===== config.mk =====
export PLATFORM = asap7
export DESIGN_NAME = rv32im_trap_seq
export DESIGN_NICKNAME = d
export VERILOG_FILES = /design/src/rtl/rv32im_trap_seq_pkg.sv /design/src/rtl/rv32im_trap_seq.sv
export SDC_FILE = /design/constraint.sdc
export NUM_CORES = 1
export LEC_CHECK = 0
export ABC_AREA = 1
export BUFFER_PORTS_ARGS = -buffer_cell BUFx2_ASAP7_75t_R
export CORE_MARGIN = 1
export CORE_UTILIZATION = 35
export CORNER = BC
export CTS_CLUSTER_DIAMETER = 15
export CTS_CLUSTER_SIZE = 8
export DETAILED_ROUTE_END_ITERATION = 12
export SKIP_CTS_REPAIR_TIMING = 1
export SLEW_MARGIN = 20
export SYNTH_ARGS = -nofsm -noshare
export SYNTH_HDL_FRONTEND = slang
export SYNTH_SLANG_ARGS = --single-unit
export TNS_END_PERCENT = 10

===== constraint.sdc =====
# times in ps, capacitances in fF
create_clock -name clk_i -period 280 [get_ports clk_i]
set_clock_uncertainty 5 [all_clocks]
set_input_delay 0 -clock clk_i [delete_from_list [all_inputs] [get_ports clk_i]]
set_output_delay 0 -clock clk_i [all_outputs]
set_load 0.5 [all_outputs]

===== src/rtl/rv32im_trap_seq_pkg.sv =====
// Shared definitions for the machine-mode trap sequencer: CSR addresses,
// mstatus bit positions, CSR port opcodes, FSM states and mstatus/target helpers.
package rv32im_trap_seq_pkg;

    localparam int CSR_OPCODE_WIDTH = 2;

    localparam logic [CSR_OPCODE_WIDTH-1:0] CSR_OP_NONE = 2'd0;
    localparam logic [CSR_OPCODE_WIDTH-1:0] CSR_OP_RW   = 2'd1;
    localparam logic [CSR_OPCODE_WIDTH-1:0] CSR_OP_RS   = 2'd2;

    localparam logic [11:0] CSR_MSTATUS = 12'h300;
    localparam logic [11:0] CSR_MTVEC   = 12'h305;
    localparam logic [11:0] CSR_MEPC    = 12'h341;
    localparam logic [11:0] CSR_MCAUSE  = 12'h342;
    localparam logic [11:0] CSR_MTVAL   = 12'h343;

    localparam int MSTATUS_MIE    = 3;
    localparam int MSTATUS_MPIE   = 7;
    localparam int MSTATUS_MPP_LO = 11;
    localparam int MSTATUS_MPP_HI = 12;

    typedef enum logic [3:0] {
        ST_IDLE,
        ST_T_EPC,
        ST_T_CAUSE,
        ST_T_TVAL,
        ST_T_ST_RD,
        ST_T_ST_WAIT,
        ST_T_ST_WR,
        ST_T_VEC_RD,
        ST_T_VEC_WAIT,
        ST_REDIR,
        ST_R_ST_RD,
        ST_R_ST_WAIT,
        ST_R_ST_WR,
        ST_R_EPC_RD,
        ST_R_EPC_WAIT
    } seq_state_e;

    function automatic logic [31:0] trap_mstatus(input logic [31:0] ms);
        logic [31:0] r;
        r = ms;
        r[MSTATUS_MPIE] = ms[MSTATUS_MIE];
        r[MSTATUS_MIE]  = 1'b0;
        r[MSTATUS_MPP_HI:MSTATUS_MPP_LO] = 2'b11;
        return r;
    endfunction

    function automatic logic [31:0] mret_mstatus(input logic [31:0] ms);
        logic [31:0] r;
        r = ms;
        r[MSTATUS_MIE]  = ms[MSTATUS_MPIE];
        r[MSTATUS_MPIE] = 1'b1;
        r[MSTATUS_MPP_HI:MSTATUS_MPP_LO] = 2'b11;
        return r;
    endfunction

    // Vectored mode only applies to interrupts; modes 2/3 fall back to direct.
    function automatic logic [31:0] trap_target(input logic [31:0] mtvec,
                                                input logic [31:0] cause);
        logic [31:0] base;
        base = {mtvec[31:2], 2'b00};
        if (mtvec[1:0] == 2'b01 && cause[31])
            return base + {cause[29:0], 2'b00};
        return base;
    endfunction

endpackage


===== src/rtl/rv32im_trap_seq.sv =====
// Owns the CSR access port: forwards pipeline Zicsr accesses when idle and runs
// the multi-cycle trap-entry and mret sequences, ending each with a PC redirect.
module rv32im_trap_seq
    import rv32im_trap_seq_pkg::*;
#(
    parameter int RD_LAT = 2
) (
    input  logic                        clk_i,
    input  logic                        rst_n_i,
    input  logic                        trap_req_i,
    input  logic [31:0]                 trap_cause_i,
    input  logic [31:0]                 trap_pc_i,
    input  logic [31:0]                 trap_tval_i,
    input  logic                        mret_req_i,
    output logic                        trap_ack_o,
    output logic                        mret_ack_o,
    input  logic                        ins_req_i,
    input  logic [11:0]                 ins_addr_i,
    input  logic [31:0]                 ins_wdata_i,
    input  logic [CSR_OPCODE_WIDTH-1:0] ins_op_i,
    input  logic                        ins_we_i,
    input  logic                        ins_re_i,
    output logic                        ins_gnt_o,
    output logic [11:0]                 csr_addr_o,
    output logic [31:0]                 csr_wdata_o,
    output logic [CSR_OPCODE_WIDTH-1:0] csr_op_o,
    output logic                        csr_we_o,
    output logic                        csr_re_o,
    input  logic [31:0]                 csr_rdata_i,
    output logic                        redirect_valid_o,
    output logic [31:0]                 redirect_pc_o,
    output logic                        busy_o
);

    localparam logic [2:0] RD_LAT_CNT = 3'(RD_LAT);

    seq_state_e  state_reg, state_next;
    logic [2:0]  cnt_reg;
    logic [31:0] epc_reg, cause_reg, tval_reg;
    logic [31:0] mstatus_reg, target_reg;

    logic        seq_wr, seq_rd;
    logic [11:0] seq_addr;
    logic [31:0] seq_wdata;
    logic        rd_done;

    assign rd_done = (cnt_reg <= 3'd1);

    always_comb begin
        state_next       = state_reg;
        seq_wr           = 1'b0;
        seq_rd           = 1'b0;
        seq_addr         = '0;
        seq_wdata        = '0;
        trap_ack_o       = 1'b0;
        mret_ack_o       = 1'b0;
        ins_gnt_o        = 1'b0;
        csr_addr_o       = '0;
        csr_wdata_o      = '0;
        csr_op_o         = CSR_OP_NONE;
        csr_we_o         = 1'b0;
        csr_re_o         = 1'b0;
        redirect_valid_o = 1'b0;
        redirect_pc_o    = '0;
        busy_o           = (state_reg != ST_IDLE);

        case (state_reg)
            ST_IDLE: begin
                if (trap_req_i) begin
                    trap_ack_o = 1'b1;
                    state_next = ST_T_EPC;
                end else if (mret_req_i) begin
                    mret_ack_o = 1'b1;
                    state_next = ST_R_ST_RD;
                end else if (ins_req_i) begin
                    ins_gnt_o   = 1'b1;
                    csr_addr_o  = ins_addr_i;
                    csr_wdata_o = ins_wdata_i;
                    csr_op_o    = ins_op_i;
                    csr_we_o    = ins_we_i;
                    csr_re_o    = ins_re_i;
                end
            end
            ST_T_EPC: begin
                seq_wr = 1'b1; seq_addr = CSR_MEPC; seq_wdata = epc_reg;
                state_next = ST_T_CAUSE;
            end
            ST_T_CAUSE: begin
                seq_wr = 1'b1; seq_addr = CSR_MCAUSE; seq_wdata = cause_reg;
                state_next = ST_T_TVAL;
            end
            ST_T_TVAL: begin
                seq_wr = 1'b1; seq_addr = CSR_MTVAL; seq_wdata = tval_reg;
                state_next = ST_T_ST_RD;
            end
            ST_T_ST_RD: begin
                seq_rd = 1'b1; seq_addr = CSR_MSTATUS;
                state_next = ST_T_ST_WAIT;
            end
            ST_T_ST_WAIT:  if (rd_done) state_next = ST_T_ST_WR;
            ST_T_ST_WR: begin
                seq_wr = 1'b1; seq_addr = CSR_MSTATUS; seq_wdata = mstatus_reg;
                state_next = ST_T_VEC_RD;
            end
            ST_T_VEC_RD: begin
                seq_rd = 1'b1; seq_addr = CSR_MTVEC;
                state_next = ST_T_VEC_WAIT;
            end
            ST_T_VEC_WAIT: if (rd_done) state_next = ST_REDIR;
            ST_REDIR: begin
                redirect_valid_o = 1'b1;
                redirect_pc_o    = target_reg;
                state_next       = ST_IDLE;
            end
            ST_R_ST_RD: begin
                seq_rd = 1'b1; seq_addr = CSR_MSTATUS;
                state_next = ST_R_ST_WAIT;
            end
            ST_R_ST_WAIT:  if (rd_done) state_next = ST_R_ST_WR;
            ST_R_ST_WR: begin
                seq_wr = 1'b1; seq_addr = CSR_MSTATUS; seq_wdata = mstatus_reg;
                state_next = ST_R_EPC_RD;
            end
            ST_R_EPC_RD: begin
                seq_rd = 1'b1; seq_addr = CSR_MEPC;
                state_next = ST_R_EPC_WAIT;
            end
            ST_R_EPC_WAIT: if (rd_done) state_next = ST_REDIR;
            default:       state_next = ST_IDLE;
        endcase

        if (seq_wr) begin
            csr_addr_o  = seq_addr;
            csr_wdata_o = seq_wdata;
            csr_op_o    = CSR_OP_RW;
            csr_we_o    = 1'b1;
        end else if (seq_rd) begin
            csr_addr_o  = seq_addr;
            csr_op_o    = CSR_OP_RS;
            csr_re_o    = 1'b1;
        end

        // Outputs are combinational from inputs too, so silence them while reset is held.
        if (!rst_n_i) begin
            trap_ack_o       = 1'b0;
            mret_ack_o       = 1'b0;
            ins_gnt_o        = 1'b0;
            csr_addr_o       = '0;
            csr_wdata_o      = '0;
            csr_op_o         = CSR_OP_NONE;
            csr_we_o         = 1'b0;
            csr_re_o         = 1'b0;
            redirect_valid_o = 1'b0;
            redirect_pc_o    = '0;
            busy_o           = 1'b0;
        end
    end

    always_ff @(posedge clk_i or negedge rst_n_i) begin
        if (!rst_n_i) begin
            state_reg   <= ST_IDLE;
            cnt_reg     <= '0;
            epc_reg     <= '0;
            cause_reg   <= '0;
            tval_reg    <= '0;
            mstatus_reg <= '0;
            target_reg  <= '0;
        end else begin
            state_reg <= state_next;
            if (trap_ack_o) begin
                epc_reg   <= {trap_pc_i[31:2], 2'b00};
                cause_reg <= trap_cause_i;
                tval_reg  <= trap_tval_i;
            end
            case (state_reg)
                ST_T_ST_RD, ST_T_VEC_RD, ST_R_ST_RD, ST_R_EPC_RD: cnt_reg <= RD_LAT_CNT;
                ST_T_ST_WAIT: begin
                    cnt_reg <= cnt_reg - 3'd1;
                    if (rd_done) mstatus_reg <= trap_mstatus(csr_rdata_i);
                end
                ST_T_VEC_WAIT: begin
                    cnt_reg <= cnt_reg - 3'd1;
                    if (rd_done) target_reg <= trap_target(csr_rdata_i, cause_reg);
                end
                ST_R_ST_WAIT: begin
                    cnt_reg <= cnt_reg - 3'd1;
                    if (rd_done) mstatus_reg <= mret_mstatus(csr_rdata_i);
                end
                ST_R_EPC_WAIT: begin
                    cnt_reg <= cnt_reg - 3'd1;
                    if (rd_done) target_reg <= {csr_rdata_i[31:2], 2'b00};
                end
                default: ;
            endcase
        end
    end

endmodule

* Word-level counts from Yosys, hierarchy flattened
Cells that the tools add are included.
** Operators by class
- Add/sub/neg operators :: 2
- $lt $le $gt $ge :: 1
- Eq/ne operators :: 21
- Multiplexer cells :: 72
- Reduce and logical (&&, ||, !) cells :: 16
** Operators by type and width (number)
- $mux W32 :: 14
- $pmux W32 S2 :: 2
- $pmux W32 S4 :: 1
- $mux W12 :: 7
- $pmux W4 S13 :: 1
- $pmux W10 S5 :: 1
- $mux W1 :: 33
- $add A32 B32 Y32 :: 1
- $eq A4 B4 Y1 const B :: 7
- $mux W4 :: 5
- $eq A4 B3 Y1 const B :: 4
- $mux W2 :: 7
- $reduce_or A4 Y1 :: 3
- $eq A4 B2 Y1 const B :: 2
- $ne A2 B2 Y1 const B :: 4
- $pmux W3 S2 :: 1
- $reduce_and A3 Y1 :: 2
- $reduce_bool A2 Y1 :: 3
- $reduce_or A2 Y1 :: 3
- $reduce_or A5 Y1 :: 1
- $eq A4 B1 Y1 const B :: 1
- $logic_not A4 Y1 :: 1
- $reduce_and A4 Y1 :: 1
- $reduce_bool A4 Y1 :: 1
- 6 further kinds :: 6
** Storage, ports and cells
- Bits in registers :: 165
- Input bits :: 181
- Output and inout port bits :: 85
- Logic and storage cells :: 119

* Depth between registers and ports, before layout
Gate-level depths: netlist of run 1.
- Depth after elaboration :: 8
- Gate-level depth with buffers :: 13
- Depth with buffers taken out :: 13

* Least setup slack after synthesis of run 1
No wires, ideal clock.
- Path kind :: reg2reg
- From :: register cause_reg[1]
- To :: register target_reg[18]
- Setup time :: 15.2 ps
- Data arrival time :: 221.4 ps
- Data required time :: 259.8 ps
- Slack :: 38.5 ps
- Stages on the path, launching flop included :: 14
- Buffers on the path :: 1
- Clock period less this slack :: 241.5 ps
- Path through :: DFFASRHQNx1 BUFx2 INVx1 FAx1 INVx1 OAI21x1 AOI21x1 NAND2x1 NAND2x1 NAND2x1 NAND2x1 OAI21x1 AOI21x1 OAI21x1
** Between the ends
- Longest elaborated chain between the ends :: 5
** RTL lines
- from (decl) :: RTL line rv32im_trap_seq.sv:39 : logic [31:0] epc_reg, cause_reg, tval_reg;
- from (signal assigned) :: RTL line rv32im_trap_seq.sv:172 : cause_reg <= trap_cause_i;
- $add A32 B32 Y32 :: RTL line rv32im_trap_seq_pkg.sv:64 : return base + {cause[29:0], 2'b00};
- $mux W32 :: RTL line rv32im_trap_seq_pkg.sv:63 : if (mtvec[1:0] == 2'b01 && cause[31])
- $mux W32 :: RTL line rv32im_trap_seq_pkg.sv:65 : return base;
- $mux W32 :: RTL line rv32im_trap_seq.sv:183 : if (rd_done) target_reg <= trap_target(csr_rdata_i, cause_reg);
- $pmux W32 S2 :: RTL line rv32im_trap_seq.sv:175 : case (state_reg)
- to (signal assigned) :: RTL line rv32im_trap_seq.sv:183
- to (signal assigned) :: RTL line rv32im_trap_seq.sv:191 : if (rd_done) target_reg <= {csr_rdata_i[31:2], 2'b00};
- to (decl) :: RTL line rv32im_trap_seq.sv:40 : logic [31:0] mstatus_reg, target_reg;
Every way passes these cells. The select of a mux whose other input is x is not followed.
A chain may end at the register's enable or synchronous reset.

* Worst setup path after layout of run 1
- From :: register state_reg[2]
- To :: output csr_wdata_o[28]
** Between the ends
- Longest elaborated chain between the ends :: 5
- Elaborated cells on any way between the ends :: 13
- Classes of those cells :: eq/ne: 5; mux: 5; reduce/logical: 3
** RTL lines
- from (decl) :: RTL line rv32im_trap_seq.sv:37 : seq_state_e state_reg, state_next;
- from (signal assigned) :: RTL line rv32im_trap_seq.sv:169 : state_reg <= state_next;
- $eq A4 B4 Y1 (tied with other cells) :: RTL line rv32im_trap_seq.sv:67 : case (state_reg)
- $reduce_or A2 Y1 (no line) / $reduce_or A5 Y1 (equally long branches)
- $pmux W32 S4 / $mux W1 (equally long branches) :: RTL line rv32im_trap_seq.sv:67
- $mux W32 (*) :: RTL line rv32im_trap_seq.sv:132 : if (seq_wr) begin
- $mux W32 (*) :: RTL line rv32im_trap_seq.sv:144 : if (!rst_n_i) begin
- to (decl) :: RTL line rv32im_trap_seq.sv:25 : output logic [31:0] csr_wdata_o,
Mark *: on every way between the ends. The rest lies on a longest branch, timed or not.

==> results of run 1 <==
placed cells by master (no fill, tap or decap), types with 22 or more instances in the layout:
cell type    netlist  final
NOR2x1           224    219
OAI21x1          102    102
AO21x1           178    177
NAND2x1          141    135
AOI21x1          105    105
INVx1            199    195
TIEHIx1            1    162
OA211x2           22     22
AND2x2            49     44
XOR2x2            39     39
BUFx3             19     81
DFFASRHQNx1      162    162
BUFx2             56    669
OA21x2            22     22
AND3x1            30     29
where the power goes:
part,internal [mW],leakage [nW],switching [mW]
sequential,1.52,18.8,0.389
combinational,2.23,116,2.42
clock,0.649,6.67,0.397
total,4.40,142,3.20
final cells by class:
cell class / instances / area (sq um) / share of cell area (%)
Clock buffer: 25 / 6.36 / 2.49
Tap cell: 168 / 4.90 / 1.92
Clock inverter: 6 / 0.569 / 0.223
Tie cell: 164 / 7.17 / 2.81
Sequential cell: 162 / 61.4 / 24.1
Inverter: 204 / 9.14 / 3.59
Timing Repair Buffer: 771 / 59.6 / 23.4
Multi-Input combinational cell: 1017 / 106 / 41.5
Yosys cell counts (3+ instances only):
| cell | number |
|---|---|
| AND2x4 | 3 |
| OAI21x1 | 102 |
| DFFASRHQNx1 | 162 |
| BUFx2 | 56 |
| NAND2x1 | 141 |
| AO21x1 | 178 |
| XOR2x2 | 39 |
| AOI221x1 | 7 |
| AND2x2 | 49 |
| OR4x1 | 8 |
| AOI21x1 | 105 |
| AO221x1 | 3 |
| OA211x2 | 22 |
| INVx2 | 3 |
| BUFx6f | 4 |
| AOI22x1 | 16 |
| OAI22x1 | 8 |
| OR2x2 | 5 |
| AO22x1 | 5 |
| NOR2x2 | 5 |
| NAND3x1 | 13 |
| AO32x1 | 6 |
| OA21x2 | 22 |
| AND3x1 | 30 |
| XNOR2x2 | 12 |
| NOR2x1 | 224 |
| BUFx3 | 19 |
| INVx1 | 199 |
final timing paths:
check | from | to | slack, ps | cells past startpoint
min in group asynchronous | rst_n_i | epc_reg[24]$_DFFE_PN0P_ | -11 | 5
worst min register to register | target_reg[3]$_DFFE_PN0P_ | target_reg[3]$_DFFE_PN0P_ | 34 | 1
worst max-delay path | state_reg[2]$_DFFE_PN0P_ | csr_wdata_o[28] | -8 | 8
max in group asynchronous | rst_n_i | target_reg[10]$_DFFE_PN0P_ | 150 | 7
worst max register to register | state_reg[2]$_DFFE_PN0P_ | state_reg[1]$_DFFE_PN0P_ | 4 | 12
worst min-delay path | trap_tval_i[19] | tval_reg[19]$_DFFE_PN0P_ | -19 | 5
cells by family after synthesis:
logic type | count (synthesis) | synth area share, %
simple gates | 484 | 24.3
other cells | 2 | 0.0481
fa+ha+maj | 1 | 0.112
flops | 162 | 33.8
compound gates | 479 | 28.6
xor+xnor | 53 | 4.69
buf+inv | 284 | 8.51
routing by layer:
layer	up-vias	part of all wire [%]	track usage [%]	routed length, microns
M7	-	0	0	0
M6	0	0	0	0
M5	2	3.5	3.19	193
M4	195	9.5	3.09	523
M3	988	49	19.3	2720
M2	8929	37	23.0	2060
M1	6322	-	-	-
critical path, stage by stage (launching register included):
cell and delay (ps):
DFFASRHQNx1 56, AND2x4 26, NAND2x1 14, NOR2x1 15, AND3x2 18, BUFx4f 18
NAND2x1 23, AOI21x1 10, BUFx2 17
per-stage QoR:
| stage | area (sq um) | TNS [ps] | setup slack, ps |
|---|---|---|---|
| global placement | 211 | 0 | 21.4 |
| floorplan | 189 | 0 | 38.5 |
| global route | 255 | -522 | -15.3 |
| finish | 255 | -123 | -8.06 |
| CTS | 218 | -1411 | -43.8 |
| detailed placement | 211 | 0 | 16.6 |
==> impl_results.md, run 1 <==
- Worst Tran Pin Value: 113 ps
- Max rail drop VDD: 0.00835 V
- # DRC: 0
- Fin cells: 2,517
- Syn_area_per_cell: 0.124 sq um
- Vias in the first global route: 13,100
- Synthesized area: 182 sq um
- Post-placement cell count: 2,018
- Row Count: 84
- CP arrival: 283 ps
- Overall Global Routing Usage: 9.94%
- Clock Path Buffers: 2
- Fin crit share: 103%
- Max transition margin: 64.6%
- Clk slew on worst S/H paths: 10 ps
- Antenna Cells: 0
- Cell count after synthesis: 1,465
- Worst setup EP type: primary output
- Synth warn: 1
- Count of cell types in the netlist: 42
- Critical Path RT: 275 ps
- RSZ-0062 raised after global routing: true
- Fraction of layout cells with a size suffix above 1: 42.1%
- Crit-path max FO: 17
- Routability cong.: 0.593
- HPWL Detailed: 4.19 mm
- Filler cell count: 2,781
- CTS Sinks: 162
- Die W: 24.8 microns
- Vias: 16,400
- Initial drt markers: 255
- Vias per cell: 6.53
- Crit path time final: 288 ps
- Die height: 24.8 microns
- Die area: 614 sq um
- Sequential fraction of the synthesis area: 33.8%
- Final setup fails: 24
- Later-pin clock latency in the skew report: 61 ps
- Max-cap viol count: 0
- Core area: 516 sq um
- Cell Pwr Density: 29,800 nW/um^2
- Post-synth top area cell: DFFASRHQNx1
- Final setup margin: -8.06 ps
- TritonRoute pass-1 iters: 4
- Startpoint types: register
- Port buffer count: 261
- HP Class: input pin to register
- Number of max-slew violations in the final report: 0
- LEAKAGE: 142 nW
- Synthesis-to-layout area growth: 40.3%
- Final Core Density: 49.4%
- Remaining Overflow, GRT: 0
- Fin nets: 2,519
- CTS root buf: BUFx8
- Synth top area cells: DFFASRHQNx1, NOR2x1, AO21x1
- Largest net degree at the start of global routing: 89
- Post-Route WL: 5.50 mm
- H-tree levels: 4
- Fin. Hold Viols: 117
- Setup CP Type: register to primary output
- Fmax: 3470 MHz
- Async SR Flop Fraction: 100%
- Cts bufs inserted: 17
- First-pass GRT wire length: 7.52 mm
- IO Count: 266
- ANT nets after route: 0
- Post-synth top area share: 33.8%
- CTS tree: done
- Status: complete, but fails checks
- Total Power: 7.60 mW
- Starting Density: 35.2%
- Failing checks: hold timing, setup timing
- Average wire per standard cell: 2.18 microns
- Ys flop type: DFFASRHQNx1
- Worst hold slack: -19.1 ps
- Count of state elements after synthesis: 162
(Power assumes the default switching activity.)
==> run 2: changes to the inputs <==
--- a/config.mk
+++ b/config.mk
@@ -13,6 +13,7 @@
 export CTS_CLUSTER_DIAMETER = 15
 export CTS_CLUSTER_SIZE = 8
 export DETAILED_ROUTE_END_ITERATION = 12
+export PLACE_DENSITY = 0.63
 export SKIP_CTS_REPAIR_TIMING = 1
 export SLEW_MARGIN = 20
 export SYNTH_ARGS = -nofsm -noshare
==> impl_results.md, run 2 (synthesis gave the netlist of run 1 again) <==
- Post-Route WL: 5.56 mm (was 5.50 mm)
- Part of the power in registers: 25.0% (was 25.1%)
- TritonRoute pass-1 iters: 4 (unchanged)
- Slowest stage delay, CP: 55 ps (was 56 ps)
- Vias: 16,600 (was 16,400)
- Worst Setup SP: state_reg[1]$_DFFE_PN0P_ (was state_reg[2]$_DFFE_PN0P_)
- CP max-delay cell: DFFASRHQNx1 (unchanged)
- Total Power: 7.62 mW (was 7.60 mW)
- HPWL Detailed: 4.17 mm (was 4.19 mm)
- Row Count: 84 (unchanged)
- Critical Path RT: 275 ps (about the same)
- Cell Pwr Density: 30,000 nW/um^2 (was 29,800 nW/um^2)
- Max transition margin: 48.6% (was 64.6%)
- Cts bufs inserted: 17 (unchanged)
- Crit path time final: 290 ps (was 288 ps)
- HP Class: input pin to register (unchanged)
- Die area: 614 sq um (unchanged)
- Reg2reg end: target_reg[30]$_DFFE_PN0P_ (was state_reg[1]$_DFFE_PN0P_)
- Die W: 24.8 microns (unchanged)
- Startpoint types: register (unchanged)
- Most frequent cells in the layout: BUFx2, NOR2x1, INVx1 (unchanged)
- CTS Sinks: 162 (unchanged)
- Crit-path max FO: 18 (was 17)
- Fmax: 3440 MHz (was 3470 MHz)
- Fin nets: 2,515 (was 2,519)
- Net Sw Frac: 42.4% (was 42.1%)
- Final Core Density: 49.3% (was 49.4%)
- Core area: 516 sq um (unchanged)
- Number of max-slew violations in the final report: 0 (unchanged)
- Later-pin clock latency in the skew report: 66 ps (was 61 ps)
- Max rail drop VDD: 0.00896 V (was 0.00835 V)
- Average wire per standard cell: 2.21 microns (was 2.18 microns)
- Final setup fails: 30 (was 24)
- CTS tree: done (unchanged)
- Synthesis-to-layout area growth: 39.8% (was 40.3%)
- Logic gate share of total power: 60.9% (was 61.1%)
- H-tree levels: 4 (unchanged)
- HP Start: trap_cause_i[4] (was trap_tval_i[19])
- Worst hold slack: -23.7 ps (was -19.1 ps)
- Final setup margin: -10.4 ps (was -8.06 ps)
- Initial drt markers: 411 (was 255)
- Remaining Overflow, GRT: 0 (unchanged)
- Fraction of layout cells with a size suffix above 1: 41.9% (was 42.1%)
- IO Count: 266 (unchanged)
- LEAKAGE: 140 nW (was 142 nW)
- Number of buffers and inverters on the critical path: 2 (unchanged)
- Proportion of power drawn by the clock network: 14.1% (was 13.8%)
- R2r startpoint: state_reg[2]$_DFFE_PN0P_ (unchanged)
- Setup CP Type: register to primary output (unchanged)
- Worst Tran Pin Value: 165 ps (was 113 ps)
- ANT nets after route: 0 (unchanged)
- Worst setup EP type: primary output (unchanged)
- Fin crit share: 104% (was 103%)
- Vias in the first global route: 13,100 (about the same)
- Filler cell count: 2,646 (was 2,781)
- Crit path max-delay family: simple AND/OR/NAND/NOR gates (unchanged)
- CP arrival: 285 ps (was 283 ps)
- Status: complete, but fails checks (unchanged)
- Internal Pwr Total: 4.39 mW (was 4.40 mW)
- Setup_tns: -188 ps (was -123 ps)
- Fin. Hold Viols: 104 (was 117)
- Vias per cell: 6.60 (was 6.53)
- Clk slew on worst S/H paths: 12 ps (was 10 ps)
- Post-placement cell count: 2,021 (was 2,018)
- FF-to-FF path depth: 10 (was 12)
- CP most frequent cell: NAND2x1 (unchanged)
- Max-cap viol count: 0 (unchanged)
- Starting Density: 35.2% (unchanged)
- R2R setup slack: 4 ps (about the same)
- Clock Path Buffers: 2 (unchanged)
- RSZ-0062 raised after global routing: true (unchanged)
- Fin cells: 2,514 (was 2,517)
- Largest net degree at the start of global routing: 73 (was 89)
- P_sw: 3.23 mW (was 3.20 mW)
- Failing checks: hold timing, setup timing (unchanged)
- Hold endpoint: cause_reg[4]$_DFFE_PN0P_ (was tval_reg[19]$_DFFE_PN0P_)
- Routability cong.: 0.601 (was 0.593)
- # DRC: 0 (unchanged)
- First-pass GRT wire length: 7.49 mm (was 7.52 mm)
- Overall Global Routing Usage: 9.86% (was 9.94%)
- Most common cell after layout, fill and taps aside: BUFx2 (unchanged)
- Cell Chain, Critical Path: AND2x4 > NAND2x1 > NOR2x1 > AND3x1 > BUFx6f > NAND2x1 > AOI21x1 > BUFx2 (was AND2x4 > NAND2x1 > NOR2x1 > AND3x2 > BUFx4f > NAND2x1 > AOI21x1 > BUFx2)
- Die height: 24.8 microns (unchanged)
- Hold path depth: 5 (unchanged)
- Antenna Cells: 0 (unchanged)
- CTS root buf: BUFx8 (unchanged)
- Port buffer count: 261 (unchanged)
## run 2: cell type report
type | count | area, sq um | area share, %
repair buffers | 767 | 58.3 | 22.9
flip-flops and latches | 162 | 61.4 | 24.2
tie cells | 164 | 7.17 | 2.82
clock inverters | 8 | 1.21 | 0.476
inverters | 204 | 9.13 | 3.59
clock buffers | 24 | 6.28 | 2.47
multi-input cells | 1017 | 106 | 41.6
well taps | 168 | 4.90 | 1.93
## run 2: power groups by stage
| stage | Clock (mW) | Combinational (mW) | Sequential [mW] |
|---|---|---|---|
| 5_1_grt | 1.11 | 4.83 | 1.93 |
| 3_3_place_gp | 0 | 3.90 | 1.95 |
| 6_report | 1.07 | 4.64 | 1.90 |
| 4_1_cts | 1.07 | 3.94 | 1.94 |
| 3_5_place_dp | 0 | 3.93 | 1.95 |
| 2_1_floorplan | 0 | 3.35 | 1.88 |
## run 2: how the worst max path moves through the flow
stage,endpoint,cells past startpoint
3_3_place_gp,target_reg[5]$_DFFE_PN0P_,9
3_5_place_dp,target_reg[6]$_DFFE_PN0P_,9
6_report,csr_wdata_o[27],8
2_1_floorplan,target_reg[18]$_DFFE_PN0P_,13
5_1_grt,csr_wdata_o[31],10
4_1_cts,csr_wdata_o[17],10
## run 2: tightest hold or removal path, delay by kind of cell
family | cells | cell delay [ps]
AO/OA/AOI/OAI | 1 | 14
buffers and inverters | 4 | 47
## run 2: through the flow
stage                     area (sq um)  worst slack [ps]
after floorplan                    189              38.5
after global placement             211              22.3
after detailed placement           211              18.0
after CTS                          218             -44.8
after global routing               254             -14.6
final                              254             -10.4
## run 2: per-layer routing
metal / vias up / track usage (%) / routed length [microns]
M6: 2 / 0 / 4
M7: - / 0 / 1
M2: 8893 / 23.3 / 2020
M1: 6317 / - / -
M3: 1169 / 19.3 / 2770
M5: 4 / 2.62 / 172
M4: 199 / 3.01 / 592
==> run 3: changes to the inputs <==
--- a/config.mk
+++ b/config.mk
@@ -7,13 +7,15 @@
 export LEC_CHECK = 0
 export ABC_AREA = 1
 export BUFFER_PORTS_ARGS = -buffer_cell BUFx2_ASAP7_75t_R
+export CELL_PAD_IN_SITES_DETAIL_PLACEMENT = 1
+export CELL_PAD_IN_SITES_GLOBAL_PLACEMENT = 1
 export CORE_MARGIN = 1
 export CORE_UTILIZATION = 35
 export CORNER = BC
 export CTS_CLUSTER_DIAMETER = 15
 export CTS_CLUSTER_SIZE = 8
 export DETAILED_ROUTE_END_ITERATION = 12
-export PLACE_DENSITY = 0.63
+export PLACE_DENSITY = 0.75
 export SKIP_CTS_REPAIR_TIMING = 1
 export SLEW_MARGIN = 20
 export SYNTH_ARGS = -nofsm -noshare
==> impl_results.md, run 3 (synthesis gave the netlist of run 1 again) <==
- Max-cap viol count: 0 (unchanged)
- TritonRoute pass-1 iters: 4 (unchanged)
- Clock Path Buffers: 2 (unchanged)
- Port buffer count: 261 (unchanged)
- Worst setup EP type: primary output (unchanged)
- Critical Path RT: 275 ps (about the same)
- Most common cell after layout, fill and taps aside: BUFx2 (unchanged)
- Vias: 17,000 (was 16,600)
- Setup CP Type: register to primary output (unchanged)
- Final setup fails: 32 (was 30)
- ANT nets after route: 0 (unchanged)
- RSZ-0062 raised after global routing: true (unchanged)
- Overall Global Routing Usage: 10.4% (was 9.86%)
- HP Class: input pin to register (unchanged)
- HPWL Detailed: 4.38 mm (was 4.17 mm)
- Status: complete, but fails checks (unchanged)
- Die W: 24.8 microns (unchanged)
- Fin area: 255 sq um (was 254 sq um)
- Core area: 516 sq um (unchanged)
- Number of max-slew violations in the final report: 0 (unchanged)
- Post-Route WL: 6.36 mm (was 5.56 mm)
- Final setup margin: -8.49 ps (was -10.4 ps)
- First-pass GRT wire length: 7.90 mm (was 7.49 mm)
- Cts bufs inserted: 17 (unchanged)
- Failing checks: hold timing, setup timing (unchanged)
- FF-to-FF path depth: 7 (was 10)
- Crit path time final: 288 ps (was 290 ps)
- Die height: 24.8 microns (unchanged)
- Starting Density: 35.2% (unchanged)
- Clk slew on worst S/H paths: 12 ps (about the same)
- Startpoint types: register (unchanged)
- CTS Sinks: 162 (unchanged)
- Vias in the first global route: 13,700 (was 13,100)
- Row Count: 84 (unchanged)
- Fin nets: 2,508 (was 2,515)
- R2R setup slack: -2 ps (was 4 ps)
- Hold endpoint: tval_reg[30]$_DFFE_PN0P_ (was cause_reg[4]$_DFFE_PN0P_)
- Average wire per standard cell: 2.54 microns (was 2.21 microns)
- Max rail drop VDD: 0.00815 V (was 0.00896 V)
- Fmax: 3470 MHz (was 3440 MHz)
- Largest net degree at the start of global routing: 81 (was 73)
- CTS tree: done (unchanged)
- Post-placement cell count: 2,016 (was 2,021)
- Fraction of layout cells with a size suffix above 1: 42.2% (was 41.9%)
- LEAKAGE: 142 nW (was 140 nW)
- Filler cell count: 3,694 (was 2,646)
- Fin. Hold Viols: 89 (was 104)
- Later-pin clock latency in the skew report: 63 ps (was 66 ps)
- IO Count: 266 (unchanged)
- Fin cells: 2,506 (was 2,514)
- Antenna Cells: 0 (unchanged)
- # DRC: 0 (unchanged)
- Synthesis-to-layout area growth: 40.4% (was 39.8%)
- Placed cell area: 211 sq um (about the same)
- R2r startpoint: state_reg[1]$_DFFE_PN0P_ (was state_reg[2]$_DFFE_PN0P_)
- Remaining Overflow, GRT: 0 (unchanged)
- Worst hold slack: -30.8 ps (was -23.7 ps)
- Die area: 614 sq um (unchanged)
- H-tree levels: 4 (unchanged)
- CTS root buf: BUFx8 (unchanged)
- Worst Tran Pin Value: 187 ps (was 165 ps)
- Vias per cell: 6.78 (was 6.60)
- CP arrival: 283 ps (was 285 ps)
- Fin crit share: 103% (was 104%)
- Pre-CTS setup slack: 20.0 ps (was 18.0 ps)
- Cell Pwr Density: 29,900 nW/um^2 (was 30,000 nW/um^2)
- HP Start: trap_tval_i[30] (was trap_cause_i[4])
- Reg2reg end: cause_reg[9]$_DFFE_PN0P_ (was target_reg[30]$_DFFE_PN0P_)
- Hold path depth: 4 (was 5)
- Max transition margin: 41.4% (was 48.6%)
- Initial drt markers: 294 (was 411)
- Final Core Density: 49.5% (was 49.3%)
- Routability cong.: 0.591 (was 0.601)
- Crit-path max FO: 9 (was 18)
- Most frequent cells in the layout: BUFx2, NOR2x1, INVx1 (unchanged)
## run 3: cell types whose count changed in the layout (fill, tap and decap cells not counted), moves of 6 or more
| cell | previous run | this run |
|---|---|---|
| BUFx3 | 70 | 64 |
| AND2x2 | 45 | 33 |
| BUFx2 | 682 | 674 |
| AND2x4 | 7 | 19 |
| INVx3 | 3 | 9 |
## run 3: worst max-delay path, stage by stage, from the launching register on
cell and delay [ps]:
DFFASRHQNx1 48, BUFx3 21, AND2x4 16, AND2x2 15, AO21x2 26, BUFx12f 18
NAND2x1 8, OA211x2 23, NOR2x1 8, AO21x1 18, BUFx2 14
## run 3: layout make-up
cell class / count / area, sq um / share of cell area [%]
Multi-Input combinational cell: 1017 / 107 / 41.9
Tap cell: 168 / 4.90 / 1.92
Tie cell: 164 / 7.17 / 2.81
Inverter: 204 / 9.14 / 3.58
Clock buffer: 24 / 6.39 / 2.50
Sequential cell: 162 / 61.4 / 24.1
Timing Repair Buffer: 760 / 58.6 / 23.0
Clock inverter: 7 / 0.583 / 0.229
## run 3: layer usage
metal  wire length (microns)  GRT usage (%)  vias to the layer above  share of wire, %
M1                         -              -                     6300                 -
M2                      2230           24.0                     9425                35
M3                      3270           20.2                     1049                51
M4                       632           3.40                      212               9.9
M5                       231           3.59                        0               3.6
M6                         0              0                        0                 0
M7                         0              0                        -                 0
## run 3: report_power, final
| part | switching (mW) | total (mW) | internal [mW] |
|---|---|---|---|
| clock | 0.399 | 1.06 | 0.656 |
| combinational | 2.50 | 4.67 | 2.17 |
| sequential | 0.388 | 1.91 | 1.52 |
| total | 3.28 | 7.63 | 4.35 |
## run 3: worst max path at each step
stage,from,endpoint,slack [ps],cells past startpoint
6_report,state_reg[1]$_DFFE_PN0P_,csr_wdata_o[31],-8,10
5_1_grt,state_reg[3]$_DFFE_PN0P_,csr_wdata_o[11],-17,9
4_1_cts,state_reg[1]$_DFFE_PN0P_,csr_addr_o[8],-50,10
3_5_place_dp,state_reg[1]$_DFFE_PN0P_,state_reg[1]$_DFFE_PN0P_,20,9
3_3_place_gp,state_reg[1]$_DFFE_PN0P_,state_reg[1]$_DFFE_PN0P_,26,9
2_1_floorplan,cause_reg[1]$_DFFE_PN0P_,target_reg[18]$_DFFE_PN0P_,38,13
## run 3: through the flow
stage | setup TNS [ps] | power, mW
5_1_grt | -492 | 7.87
2_1_floorplan | 0 | 5.23
4_1_cts | -1809 | 6.91
3_3_place_gp | 0 | 5.81
3_5_place_dp | 0 | 5.86
6_report | -142 | 7.63
